## config.mk

```make
export PLATFORM = asap7
export DESIGN_NAME = serial_addsub_flat
export DESIGN_NICKNAME = d
export VERILOG_FILES = /design/src/rtl/serial_arith_pkg.sv /design/src/rtl/serial_addsub_if.sv /design/src/rtl/addsub_bit.sv /design/src/rtl/serial_addsub.sv /design/src/flat_wrapper.sv
export SDC_FILE = /design/constraint.sdc
export NUM_CORES = 1
export LEC_CHECK = 0
export ABC_CLOCK_PERIOD_IN_PS = 330
export CAP_MARGIN = 20
export CORE_MARGIN = 2.5
export CORE_UTILIZATION = 46
export CORNER = TC
export DETAILED_ROUTE_END_ITERATION = 7
export DONT_BUFFER_PORTS = 1
export PLACE_DENSITY = 0.63
export SLEW_MARGIN = 20
export SYNTH_ARGS = -nofsm -noshare
export SYNTH_HDL_FRONTEND = slang
export SYNTH_SLANG_ARGS = --single-unit
export TNS_END_PERCENT = 100
```

## constraint.sdc

```tcl
# times in ps, capacitances in fF
create_clock -name clk -period 330 [get_ports clk]
set_clock_uncertainty 10 [all_clocks]
set_input_delay 16.5 -clock clk [delete_from_list [all_inputs] [get_ports clk]]
set_output_delay 16.5 -clock clk [all_outputs]
set_load 10 [all_outputs]
```

## src/rtl/serial_arith_pkg.sv

```systemverilog
// -----------------------------------------------------------------------------
// serial_arith_pkg
// Shared definitions for the bit-serial adder/subtractor.
//   WIDTH_DEF : default operand/result width in bits
//   state_t   : control FSM states (IDLE, RUN, DONE)
// -----------------------------------------------------------------------------
package serial_arith_pkg;

  localparam int WIDTH_DEF = 16;

  typedef enum logic [1:0] {
    IDLE = 2'd0,
    RUN  = 2'd1,
    DONE = 2'd2
  } state_t;

endpackage

```

## src/rtl/serial_addsub_if.sv

```systemverilog
// -----------------------------------------------------------------------------
// serial_addsub_if
// Operand/result handshake bundle for serial_addsub.
//   Input side : in_valid, in_ready, op_sub, a, b
//   Output side: out_valid, out_ready, result, carry_out, overflow
// Handshake rule (both sides): a transfer happens on a rising clk edge where
// valid && ready; the producer holds its payload stable while valid is high
// and ready is low, and ready never depends combinationally on valid.
//   master : the producer of operands / consumer of results
//   slave  : the arithmetic block
// -----------------------------------------------------------------------------
interface serial_addsub_if
  import serial_arith_pkg::*;
#(
  parameter int WIDTH = WIDTH_DEF
) ();

  logic             in_valid;
  logic             in_ready;
  logic             op_sub;
  logic [WIDTH-1:0] a;
  logic [WIDTH-1:0] b;
  logic             out_valid;
  logic             out_ready;
  logic [WIDTH-1:0] result;
  logic             carry_out;
  logic             overflow;

  modport master (
    output in_valid, op_sub, a, b, out_ready,
    input  in_ready, out_valid, result, carry_out, overflow
  );

  modport slave (
    input  in_valid, op_sub, a, b, out_ready,
    output in_ready, out_valid, result, carry_out, overflow
  );

endinterface

```

## src/rtl/addsub_bit.sv

```systemverilog
// -----------------------------------------------------------------------------
// addsub_bit
// One-bit full adder with optional inversion of b (subtract = a + ~b + 1,
// the +1 comes from the carry preset).
//   a, b   : operand bits
//   cin    : carry in
//   inv_b  : 1 = use ~b (subtract)
//   s      : sum bit
//   cout   : carry out
// -----------------------------------------------------------------------------
module addsub_bit (
  input  logic a,
  input  logic b,
  input  logic cin,
  input  logic inv_b,
  output logic s,
  output logic cout
);

  logic bx;

  assign bx   = b ^ inv_b;
  assign s    = a ^ bx ^ cin;
  assign cout = (a & bx) | (cin & (a ^ bx));

endmodule

```

## src/rtl/serial_addsub.sv

```systemverilog
// -----------------------------------------------------------------------------
// serial_addsub
// Bit-serial two's complement adder/subtractor, one bit per clock, LSB first.
//   clk      : clock, rising edge
//   rst_n    : asynchronous active-low reset
//   bus      : serial_addsub_if.slave (operand and result handshakes)
//   state_o  : current FSM state, for debug/observation
// Optional build macro SERIAL_ADDSUB_SAT_EN: saturate the result to the signed
// max/min on overflow (overflow and carry_out still report raw values).
// Without it the result wraps modulo 2^WIDTH.
// Timing: accept edge, then WIDTH RUN cycles; out_valid rises on the WIDTH-th
// edge after accept. Minimum initiation interval is WIDTH+2 cycles.
// -----------------------------------------------------------------------------
module serial_addsub
  import serial_arith_pkg::*;
#(
  parameter int WIDTH = WIDTH_DEF
) (
  input  logic             clk,
  input  logic             rst_n,
  serial_addsub_if.slave   bus,
  output state_t           state_o
);

  localparam int             CW       = $clog2(WIDTH + 1);
  localparam logic [CW-1:0]  LAST_BIT = CW'(WIDTH - 1);

  state_t           state_q, state_d;
  logic [CW-1:0]    cnt_q,   cnt_d;
  logic [WIDTH-1:0] a_q,     a_d;
  logic [WIDTH-1:0] b_q,     b_d;
  logic             op_q,    op_d;
  logic             carry_q, carry_d;
  logic [WIDTH-1:0] res_q,   res_d;
  logic             cout_q,  cout_d;
  logic             ovf_q,   ovf_d;

  logic             bit_s;
  logic             bit_cout;

  // Operands rotate right each RUN cycle, so bit 0 is always the bit being
  // processed; on the last RUN cycle bit 0 holds the original MSB.
  addsub_bit u_bit (
    .a     (a_q[0]),
    .b     (b_q[0]),
    .cin   (carry_q),
    .inv_b (op_q),
    .s     (bit_s),
    .cout  (bit_cout)
  );

  always_comb begin
    state_d = state_q;
    cnt_d   = cnt_q;
    a_d     = a_q;
    b_d     = b_q;
    op_d    = op_q;
    carry_d = carry_q;
    res_d   = res_q;
    cout_d  = cout_q;
    ovf_d   = ovf_q;

    case (state_q)
      IDLE: begin
        // in_ready is 1 throughout IDLE, so in_valid alone is an accept.
        if (bus.in_valid) begin
          a_d     = bus.a;
          b_d     = bus.b;
          op_d    = bus.op_sub;
          cnt_d   = '0;
          carry_d = bus.op_sub;
          state_d = RUN;
        end
      end

      RUN: begin
        a_d     = {a_q[0], a_q[WIDTH-1:1]};
        b_d     = {b_q[0], b_q[WIDTH-1:1]};
        res_d   = {bit_s, res_q[WIDTH-1:1]};
        carry_d = bit_cout;
        cnt_d   = cnt_q + CW'(1);
        if (cnt_q == LAST_BIT) begin
          // carry_q is the carry into the MSB here.
          state_d = DONE;
          cout_d  = bit_cout;
          ovf_d   = carry_q ^ bit_cout;
`ifdef SERIAL_ADDSUB_SAT_EN
          if (carry_q ^ bit_cout) begin
            res_d = a_q[0] ? {1'b1, {(WIDTH-1){1'b0}}}
                           : {1'b0, {(WIDTH-1){1'b1}}};
          end
`endif
        end
      end

      DONE: begin
        if (bus.out_ready) begin
          state_d = IDLE;
        end
      end

      default: begin
        state_d = IDLE;
      end
    endcase
  end

  always_ff @(posedge clk or negedge rst_n) begin
    if (!rst_n) begin
      state_q <= IDLE;
      cnt_q   <= '0;
      a_q     <= '0;
      b_q     <= '0;
      op_q    <= 1'b0;
      carry_q <= 1'b0;
      res_q   <= '0;
      cout_q  <= 1'b0;
      ovf_q   <= 1'b0;
    end else begin
      state_q <= state_d;
      cnt_q   <= cnt_d;
      a_q     <= a_d;
      b_q     <= b_d;
      op_q    <= op_d;
      carry_q <= carry_d;
      res_q   <= res_d;
      cout_q  <= cout_d;
      ovf_q   <= ovf_d;
    end
  end

  assign bus.in_ready  = (state_q == IDLE);
  assign bus.out_valid = (state_q == DONE);
  assign bus.result    = res_q;
  assign bus.carry_out = cout_q;
  assign bus.overflow  = ovf_q;
  assign state_o       = state_q;

endmodule

```

## src/flat_wrapper.sv

```systemverilog
// flat-port wrapper written by rule: the top's interface ports become plain ports
module serial_addsub_flat import serial_arith_pkg::*;
#(
  parameter int WIDTH = WIDTH_DEF
)
  (clk, rst_n, state_o, bus_in_valid, bus_op_sub, bus_a, bus_b, bus_out_ready, bus_in_ready, bus_out_valid, bus_result, bus_carry_out, bus_overflow);
  serial_addsub_if #(.WIDTH(WIDTH)) bus_i ();
  input  logic clk;
  input  logic rst_n;
  output state_t state_o;
  input wire logic [$bits(bus_i.in_valid)-1:0] bus_in_valid;
  input wire logic [$bits(bus_i.op_sub)-1:0] bus_op_sub;
  input wire logic [$bits(bus_i.a)-1:0] bus_a;
  input wire logic [$bits(bus_i.b)-1:0] bus_b;
  input wire logic [$bits(bus_i.out_ready)-1:0] bus_out_ready;
  output wire logic [$bits(bus_i.in_ready)-1:0] bus_in_ready;
  output wire logic [$bits(bus_i.out_valid)-1:0] bus_out_valid;
  output wire logic [$bits(bus_i.result)-1:0] bus_result;
  output wire logic [$bits(bus_i.carry_out)-1:0] bus_carry_out;
  output wire logic [$bits(bus_i.overflow)-1:0] bus_overflow;
  assign bus_i.in_valid = bus_in_valid;
  assign bus_i.op_sub = bus_op_sub;
  assign bus_i.a = bus_a;
  assign bus_i.b = bus_b;
  assign bus_i.out_ready = bus_out_ready;
  assign bus_in_ready = bus_i.in_ready;
  assign bus_out_valid = bus_i.out_valid;
  assign bus_result = bus_i.result;
  assign bus_carry_out = bus_i.carry_out;
  assign bus_overflow = bus_i.overflow;
  serial_addsub #(.WIDTH(WIDTH)) u_core (.clk(clk), .rst_n(rst_n), .bus(bus_i), .state_o(state_o));
endmodule
```

### Word level (Yosys, flattened, before mapping)

Cells that the tools add are included.

* reduce and logical (&&, ||, !) cells: 6
* mux-type cells: 12
* bitwise operators: 7
* $add $sub $neg: 1
* equality and inequality tests: 6

Operator list (number)
* 16-bit one-hot mux with 2 select lines: 2
* 16-bit two-way mux: 2
* 5-bit one-hot mux with 2 select lines: 1
* 2-bit two-way mux: 3
* 2-bit one-hot mux with 3 select lines: 1
* 2-bit AND reduction: 3
* 5-bit by 1-bit adder with 5-bit output, second input constant: 1
* 5-bit by 4-bit equality test with 1-bit output, second input constant: 1
* 5-bit two-way mux: 1
* 2-bit != test, second input constant: 2
* 1-bit bitwise XOR: 4
* 3-bit AND reduction: 1
* 1-bit bitwise AND: 2
* 2-bit by 1-bit equality test with 1-bit output, second input constant: 1
* 2-bit equality test, second input constant: 1
* 2-bit zero test: 1
* 2-bit by 1-bit != test with 1-bit output, second input constant: 1
* 1-bit one-hot mux with 2 select lines: 1
* 2-bit nonzero test: 1
* 1-bit two-way mux: 1
* 1-bit OR: 1

* bits in registers: 59
* output and inout bits: 22

### Longest topological paths before layout

Gate-level depths: netlist (run 1).

* depth after elaboration: 5
* mapped depth: 6

### Cells and area by module

From an unflattened synthesis (run 1), not the netlist that was laid out.

* cells, all modules: 313
* area, all modules: 44.994 um^2

By module, submodules not included
* serial_addsub: instances 1, cells each 309, area an instance 44.527 um^2
* addsub_bit: instances 1, cells each 4, area an instance 0.467 um^2

### Worst setup path after synthesis (run 1)

OpenSTA, ideal clock, no wires.

* path kind: reg-to-reg
* start: reg u_core.b_q[0]
* end: reg u_core.carry_q
* stages on the path, launching flop included: 6
* data required time: 294.1 ps
* setup time: 25.9 ps
* slack: 80.5 ps
* arrival: 213.6 ps
* clock period less this slack: 249.5 ps
* path through: DFFASRHQNx1 XOR2x2 FAx1 OR3x1 OA211x2 AOI21x1

* cells in the longest elaborated chain, start to end: 5

RTL lines
* from (decl): line serial_addsub.sv:31 `logic [WIDTH-1:0] b_q, b_d;`
* from (signal assigned): line serial_addsub.sv:113 `b_q <= '0;`
* from (signal assigned): line serial_addsub.sv:123 `b_q <= b_d;`
* 1-bit bitwise XOR (*): line addsub_bit.sv:22 `assign bx = b ^ inv_b;`
* 1-bit bitwise XOR: line addsub_bit.sv:24 `assign cout = (a & bx) | (cin & (a ^ bx));`
* 1-bit bitwise AND: line addsub_bit.sv:24
* 1-bit OR (*): line addsub_bit.sv:24
* 1-bit one-hot mux with 2 select lines (*): line serial_addsub.sv:63 `case (state_q)`
* to (signal assigned): line serial_addsub.sv:125 `carry_q <= carry_d;`
* to (decl): line serial_addsub.sv:33 `logic carry_q, carry_d;`

Every way passes the cells marked *; elsewhere a longest branch is shown, timed or not.
A chain may end at the register's enable or synchronous reset.

### Worst setup path in the final report (run 1)

* start: reg u_core.state_q[1], in the netlist u_core.state_o[1]
* end: reg u_core.b_q[12]

* cells in the longest elaborated chain, start to end: 3

RTL lines
* from (decl): line serial_addsub.sv:28 `state_t state_q, state_d;`
* from (signal assigned): line serial_addsub.sv:120 `state_q <= state_d;`
* 2-bit by 1-bit equality test with 1-bit output or 2-bit zero test (tied branches): line serial_addsub.sv:63
* 2-bit nonzero test (no line) or 2-bit != test (tied branches)
* 2-bit AND reduction (no line)

Several ways; a longest one is shown, not always the timed one.

==> impl_metrics.json, run 1 <==
{
  "die_h_um": 14.84,
  "r2r-start": "u_core.state_o[1]",
  "rr_worst_depth": 6,
  "critPathMaxFanout": 36,
  "hpwl_um": 636.6,
  "cp-end-kind": "flop",
  "min_from": "bus_in_valid",
  "numCtsBuffers": 9,
  "r2r-end": "u_core.b_q[12]",
  "cts.root.buffer_cell": "BUFx2",
  "start_kind": "flop",
  "yosysSeqAreaShare_pct": 50.23,
  "drv_slew": 0,
  "synth_seq_cells": 59,
  "antennaDiodeCount": 0,
  "final_antenna_net_count": 0,
  "ys_top_cells_by_area": "DFFASRHQNx1 50%, OR3x1 9.8%, AOI21x1 9.4%",
  "drv_cap": 0,
  "grt_pass1_wl_um": 1596,
  "nNetsFinal": 546,
  "r2r_slack_ps": 8,
  "yosys.area.top_type_share_pct": 50.23,
  "drive_gt1_share_pct": 44.64,
  "cts_setup_buffers": 0,
  "critPathBufInv": 3,
  "vias": 3647,
  "yosysTopAreaCell": "DFFASRHQNx1",
  "cpMostUsedCell": "BUFx2",
  "cts_max_path_buffers": 2,
  "hold_path_depth": 4,
  "hold_violations": 0,
  "crit_family": "compound AO/OA/AOI/OAI gates",
  "ys_warn_count": 1,
  "layout.cells.non_filler": 583,
  "rsz0062_at_grt": "yes",
  "dieArea_um2": 220.2,
  "ys_types": 23,
  "placed_cells": 426,
  "critPathRequiredTime_ps": 365,
  "fin_crit_sh_pct": 97.53,
  "track_usage_pct": 5.468,
  "setup-violations-final": 0,
  "dpl_cell_area_um2": 48.14,
  "drt_iter0_drc": 148,
  "slowest_delay_ps": 79,
  "synth_ff_type": "DFFASRHQNx1",
  "final_area_um2": 60.33,
  "fin_crit_ps": 321.9,
  "power-per-cell-area_nw_per_um2": 27870,
  "core_um2": 92.36,
  "dr.pass1.iters": 4,
  "vdd_ir_drop_max_uv": 7312,
  "grt_overflow": 0,
  "finalWirelength_um": 1031,
  "async_reset_ff_share_pct": 100.0,
  "drcViolationCount": 0,
  "insertion_delay_ps": 63,
  "routabilityCongestion": 0.5146,
  "leakagePower_uw": 0.04016,
  "min_to": "u_core.op_q",
  "cts.sinks": 59,
  "critical_path_class": "reg -> reg",
  "relSlewSlack_pct": 63.39,
  "worstMarginPinSlew_ps": 117.2,
  "syn-instance-count": 312,
  "wl_per_cell_um": 1.768,
  "grt_pass1_vias": 3153,
  "fill_cells": 496,
  "syn_to_final_growth_pct": 35.50,
  "h-tree-depth": 3,
  "cts_tree": "done",
  "min_path_type": "in -> reg",
  "avgSynthCellArea_um2": 0.1427,
  "grt_max_degree": 60,
  "die_w_um": 14.84,
  "fmax_mhz": 3107,
  "arrival_ps": 357,
  "netlist_area_um2": 44.53,
  "clk_pin_slew_ps": 31,
  "slowest_stage": "DFFASRHQNx1",
  "portBuffers": 0,
  "start_util_pct": 48.21,
  "status": "finished, final reports clean",
  "top_level_ports": 59,
  "rows": 35,
  "post_drt_via_cell_ratio": 6.256,
  "crit_chain": "BUFx3 > OA21x2 > OA211x2 > BUFx2 > AOI21x1 > BUFx2"
}
[area by class of cell]
class	instances	area, um2	area share [%]
Clock buffer	14	1.545	2.562
Clock inverter	2	0.1458	0.2417
Inverter	61	2.741	4.543
Multi-Input combinational cell	168	17.47	28.95
Sequential cell	59	22.37	37.07
Tap cell	70	2.041	3.383
Tie cell	59	2.581	4.277
Timing Repair Buffer	150	11.45	18.97
[layout by cell type, fill, tap and decap left out]
cell type / synthesis / routed
BUFx2: 10 / 149
NAND2x1: 5 / 5
AO21x1: 4 / 4
OR5x1: 1 / 1
TIEHIx1: 1 / 59
OA211x2: 34 / 34
AO32x1: 1 / 1
BUFx8: 0 / 2
BUFx6f: 1 / 3
INVx3: 2 / 3
OR4x1: 1 / 1
AND3x1: 3 / 3
AOI21x1: 36 / 36
NOR2x1: 3 / 3
INVx4: 0 / 1
AND2x2: 3 / 3
AO22x1: 1 / 1
BUFx10: 0 / 4
FAx1: 1 / 1
INVx1: 59 / 59
OR3x1: 50 / 50
DFFASRHQNx1: 59 / 59
BUFx3: 12 / 6
OAI21x1: 1 / 1
XOR2x2: 2 / 2
OA21x2: 22 / 22
[tightest hold or removal path: stages]
cell and delay [ps]:
BUFx2 18, AND3x1 21, AO21x1 21, BUFx2 18
[metal layers]
layer	up-vias	global-route usage [%]	part of all wire [%]	wire length, um
M1	1379	-	-	-
M2	2009	11.92	37	386
M3	210	9.809	47	482
M4	49	2.256	9.4	97
M5	0	2.972	6.3	65
M6	0	0	0	0
M7	-	0	0	0
[worst max path at each step]
stage | start | endpoint | slack (ps) | depth (start not counted)
floorplan | u_core.b_q[0] | u_core.carry_q | 81 | 5
global placement | u_core.state_o[1] | u_core.a_q[12] | 58 | 4
detailed placement | u_core.state_o[1] | u_core.b_q[14] | 58 | 4
CTS | u_core.state_o[1] | bus_out_valid | 4 | 4
global route | u_core.state_o[1] | bus_out_valid | -1 | 4
finish | u_core.state_o[1] | u_core.b_q[12] | 8 | 6
[Yosys cell counts (2+ instances only)]
cell / n
AOI21x1: 36
AND3x1: 3
BUFx2: 10
OR3x1: 50
XOR2x2: 2
OA211x2: 34
AO21x1: 4
INVx1: 59
DFFASRHQNx1: 59
NAND2x1: 5
AND2x2: 3
NOR2x1: 3
BUFx3: 12
OA21x2: 22
INVx3: 2
[power breakdown]
part	total, uW	switching, uW	internal [uW]
combinational	1050	502	550
clock	162	79.2	82.9
sequential	468	79.3	388
[cells by family after synthesis]
| kind of cell | synth area share, % |
|---|---|
| flops | 50.23 |
| compound gates | 24.98 |
| other cells | 0.09823 |
| simple gates | 13.06 |
| xor+xnor | 0.7204 |
| fa+ha+maj | 0.4584 |
| buf+inv | 10.45 |
[per-stage QoR]
stage	setup slack, ps	setup TNS (ps)	total power, uW	hold WS [ps]	util, %
after floorplan	80.55	0	1216	-14.66	-
after global placement	58.40	0	1261	-12.47	52.12
after detailed placement	57.72	0	1270	-12.60	52.12
after CTS	3.672	0	1615	-37.99	62.38
after global routing	-1.228	-1.228	1742	0.2144	65.32
final	8.140	0	1682	3.906	65.32
[flip-flops by register name, indices dropped and copies added (netlist names)]
name	cells
u_core.a_q	16
u_core.bus.overflow	1
u_core.b_q	16
u_core.bus.result	16
u_core.cnt_q	5
u_core.op_q	1
u_core.carry_q	1
u_core.state_o	2
u_core.bus.carry_out	1
[timing repair]
item	4_1_cts	5_1_grt
endpoints found under the setup margin	0	1
hold buffers	104	37
hold endpoints to repair	95	27
No activity file was read; power rests on OpenSTA's default activity.
==> run 2, diff against run 1 <==
--- a/config.mk
+++ b/config.mk
@@ -5,6 +5,7 @@
 export SDC_FILE = /design/constraint.sdc
 export NUM_CORES = 1
 export LEC_CHECK = 0
+export ABC_AREA = 1
 export ABC_CLOCK_PERIOD_IN_PS = 330
 export CAP_MARGIN = 20
 export CORE_MARGIN = 2.5
@@ -12,7 +13,6 @@
 export CORNER = TC
 export DETAILED_ROUTE_END_ITERATION = 7
 export DONT_BUFFER_PORTS = 1
-export PLACE_DENSITY = 0.63
 export SLEW_MARGIN = 20
 export SYNTH_ARGS = -nofsm -noshare
 export SYNTH_HDL_FRONTEND = slang
==> run 2 against run 1 <==
- cell count fell by 5.0%
- sequential share of layout area grew 0.59 points
- critical path depth increased by 2
- critical path type unchanged
- highest routed layer unchanged
==> impl_metrics.json, run 2 <==
{
  "status": "finished, final reports clean",
  "fin_crit_ps": 311.3,
  "syn-instance-count": 307,
  "yosysTopAreaCell": "DFFASRHQNx1",
  "drt_iter0_drc": 80,
  "drt-m2-wl_um": 342,
  "leakagePower_uw": 0.04249,
  "cts_setup_buffers": 0,
  "cts_tree": "done",
  "power-per-cell-area_nw_per_um2": 24410,
  "dieArea_um2": 224.3,
  "critical_path_class": "reg -> reg",
  "avgSynthCellArea_um2": 0.1492,
  "async_reset_ff_share_pct": 100.0,
  "relSlewSlack_pct": 63.99,
  "grt_max_degree": 60,
  "synth_ff_type": "DFFASRHQNx1",
  "synth_seq_cells": 59,
  "finalWirelength_um": 881,
  "ys_top_cells_by_area": "DFFASRHQNx1 49%, AOI21x1 8.2%, NAND2x1 7.8%",
  "routed.top_layer": "M5",
  "setup-violations-final": 0,
  "cp-end-kind": "flop",
  "drv_slew": 0,
  "routabilityCongestion": 0.5125,
  "min_path_type": "in -> reg",
  "arrival_ps": 344,
  "core_um2": 96.58,
  "rsz0062_at_grt": "no",
  "syn_to_final_growth_pct": 29.67,
  "cpMostUsedCell": "BUFx2",
  "dpl_cell_area_um2": 48.89,
  "dr.pass1.iters": 3,
  "top_level_ports": 59,
  "yosysSeqAreaShare_pct": 48.84,
  "ys_warn_count": 1,
  "track_usage_pct": 4.876,
  "die_w_um": 14.98,
  "drive_gt1_share_pct": 42.74,
  "min_to": "u_core.b_q[6]",
  "netlist_area_um2": 45.80,
  "rr_worst_depth": 8,
  "slowest_stage": "DFFASRHQNx1",
  "critPathMaxFanout": 47,
  "nNetsFinal": 515,
  "cts.sinks": 59,
  "r2r_slack_ps": 19,
  "netlist_top_cells_count": "59 x DFFASRHQNx1, 41 x NAND2x1, 32 x AND2x2, 32 x AOI21x1, 31 x OA21x2",
  "crit_chain": "INVx3 > NAND2x2 > BUFx6f > NAND2x1 > BUFx2 > OA21x2 > BUFx2 > AOI21x1",
  "crit_start": "u_core.state_o[0]",
  "dr_wl_m3_um": 429,
  "critPathBufInv": 4,
  "cts_max_path_buffers": 2,
  "numCtsBuffers": 9,
  "fin_crit_sh_pct": 94.34,
  "rows": 36,
  "drv_cap": 0,
  "final_antenna_net_count": 0,
  "vdd_ir_drop_max_uv": 8873,
  "cts.root.buffer_cell": "BUFx2",
  "ys_types": 25,
  "wl_m4_um": 57,
  "final_area_um2": 59.38,
  "dpl_worst_slack_ps": 52.01,
  "post_drt_via_cell_ratio": 5.756,
  "clk_pin_slew_ps": 32,
  "worstMarginPinSlew_ps": 115.2,
  "hold_path_depth": 6,
  "grt_pass1_wl_um": 1447,
  "hpwl_um": 581.5,
  "final_common_cell": "BUFx2",
  "vias": 3189,
  "wl_per_cell_um": 1.590,
  "grt_overflow": 0,
  "r2r-end": "u_core.b_q[10]",
  "start_kind": "flop",
  "min_from": "bus_b[6]",
  "die_h_um": 14.98,
  "start_util_pct": 47.42,
  "grt_pass1_vias": 2950,
  "fin_ws_ps": 18.69,
  "crit_family": "buffers and inverters",
  "hold_violations": 0,
  "insertion_delay_ps": 61,
  "portBuffers": 0,
  "setup_tns_ps": 0,
  "yosys.area.top_type_share_pct": 48.84,
  "final_cell_mix": "121 x BUFx2, 59 x DFFASRHQNx1, 59 x TIEHIx1, 41 x NAND2x1",
  "drcViolationCount": 0,
  "antennaDiodeCount": 0,
  "r2r-start": "u_core.state_o[0]",
  "critPathRequiredTime_ps": 363,
  "fmax_mhz": 3212,
  "yosysMostFrequentCell": "DFFASRHQNx1",
  "h-tree-depth": 3,
  "fill_cells": 537,
  "slowest_delay_ps": 77
}
-- run 2: cell types whose count changed in the layout (fill, tap and decap cells not counted), moves of 4 or more --
cell / before / now
OA21x2: 22 / 31
NAND2x1: 5 / 41
OA211x2: 34 / 0
INVx1: 59 / 26
OAI21x1: 1 / 9
AOI21x1: 36 / 32
AND2x2: 3 / 32
BUFx2: 149 / 121
OR3x1: 50 / 1
NOR2x1: 3 / 23
AO21x1: 4 / 20
-- run 2: cell type report --
class                           count  area [um2]  share of cell area (%)
Timing Repair Buffer              120       9.215                   15.52
Inverter                           28       1.268                   2.136
Tie cell                           59       2.581                   4.346
Clock buffer                       15       1.852                   3.118
Clock inverter                      1     0.07290                  0.1228
Sequential cell                    59       22.37                   37.66
Tap cell                           72       2.100                   3.535
Multi-Input combinational cell    200       19.93                   33.56
-- run 2: worst register-to-register path: cells and delay by family, from the launching register on --
family / cells / stage delay, ps
compound gates: 2 / 28
buf+inv: 4 / 119
flops: 1 / 77
simple gates: 2 / 60
-- run 2: timing repair --
action | in CTS | in global routing
endpoints found under the hold margin | 98 | 7
hold buffers | 102 | 12
endpoints found under the setup margin | 0 | 5
-- run 2: worst max-delay path by stage --
stage | slack [ps] | cells after the start | endpoint
after global placement | 57 | 6 | u_core.a_q[11]
after CTS | 14 | 8 | u_core.a_q[13]
after detailed placement | 52 | 6 | u_core.a_q[14]
after global routing | 8 | 8 | u_core.a_q[2]
final | 19 | 8 | u_core.b_q[10]
after floorplan | 84 | 6 | u_core.a_q[1]
-- run 2: per-layer routing --
layer,vias to the layer above,GRT usage [%]
M1,1256,-
M2,1751,10.52
M3,134,9.467
M4,48,1.716
M5,0,2.136
M6,0,0
M7,-,0
-- run 2: logic make-up after synthesis --
logic type / Yosys count / synth area share (%)
buffers and inverters: 47 / 7.545
xor gates and xnor gates: 4 / 1.401
DFF: 59 / 48.84
and+or+nand+nor: 100 / 19.55
adders and majority gates: 1 / 0.4457
other: 1 / 0.09551
AOI/OAI and AO/OA: 95 / 22.13
-- run 2: through the flow --
stage	util (%)	cells	total power [uW]	hold WS, ps
2_1_floorplan	-	365	1117	-14.66
3_3_place_gp	50.62	424	1130	-12.96
3_5_place_dp	50.62	424	1136	-13.05
4_1_cts	60.52	542	1443	-36.19
5_1_grt	61.49	554	1509	4.150
6_report	61.49	554	1449	10.04
-- run 2: power by group --
group | total [uW] | switching [uW] | internal (uW)
clock network | 179 | 77.6 | 101
registers | 437 | 69.5 | 367
logic | 833 | 458 | 376
total | 1450 | 605 | 845
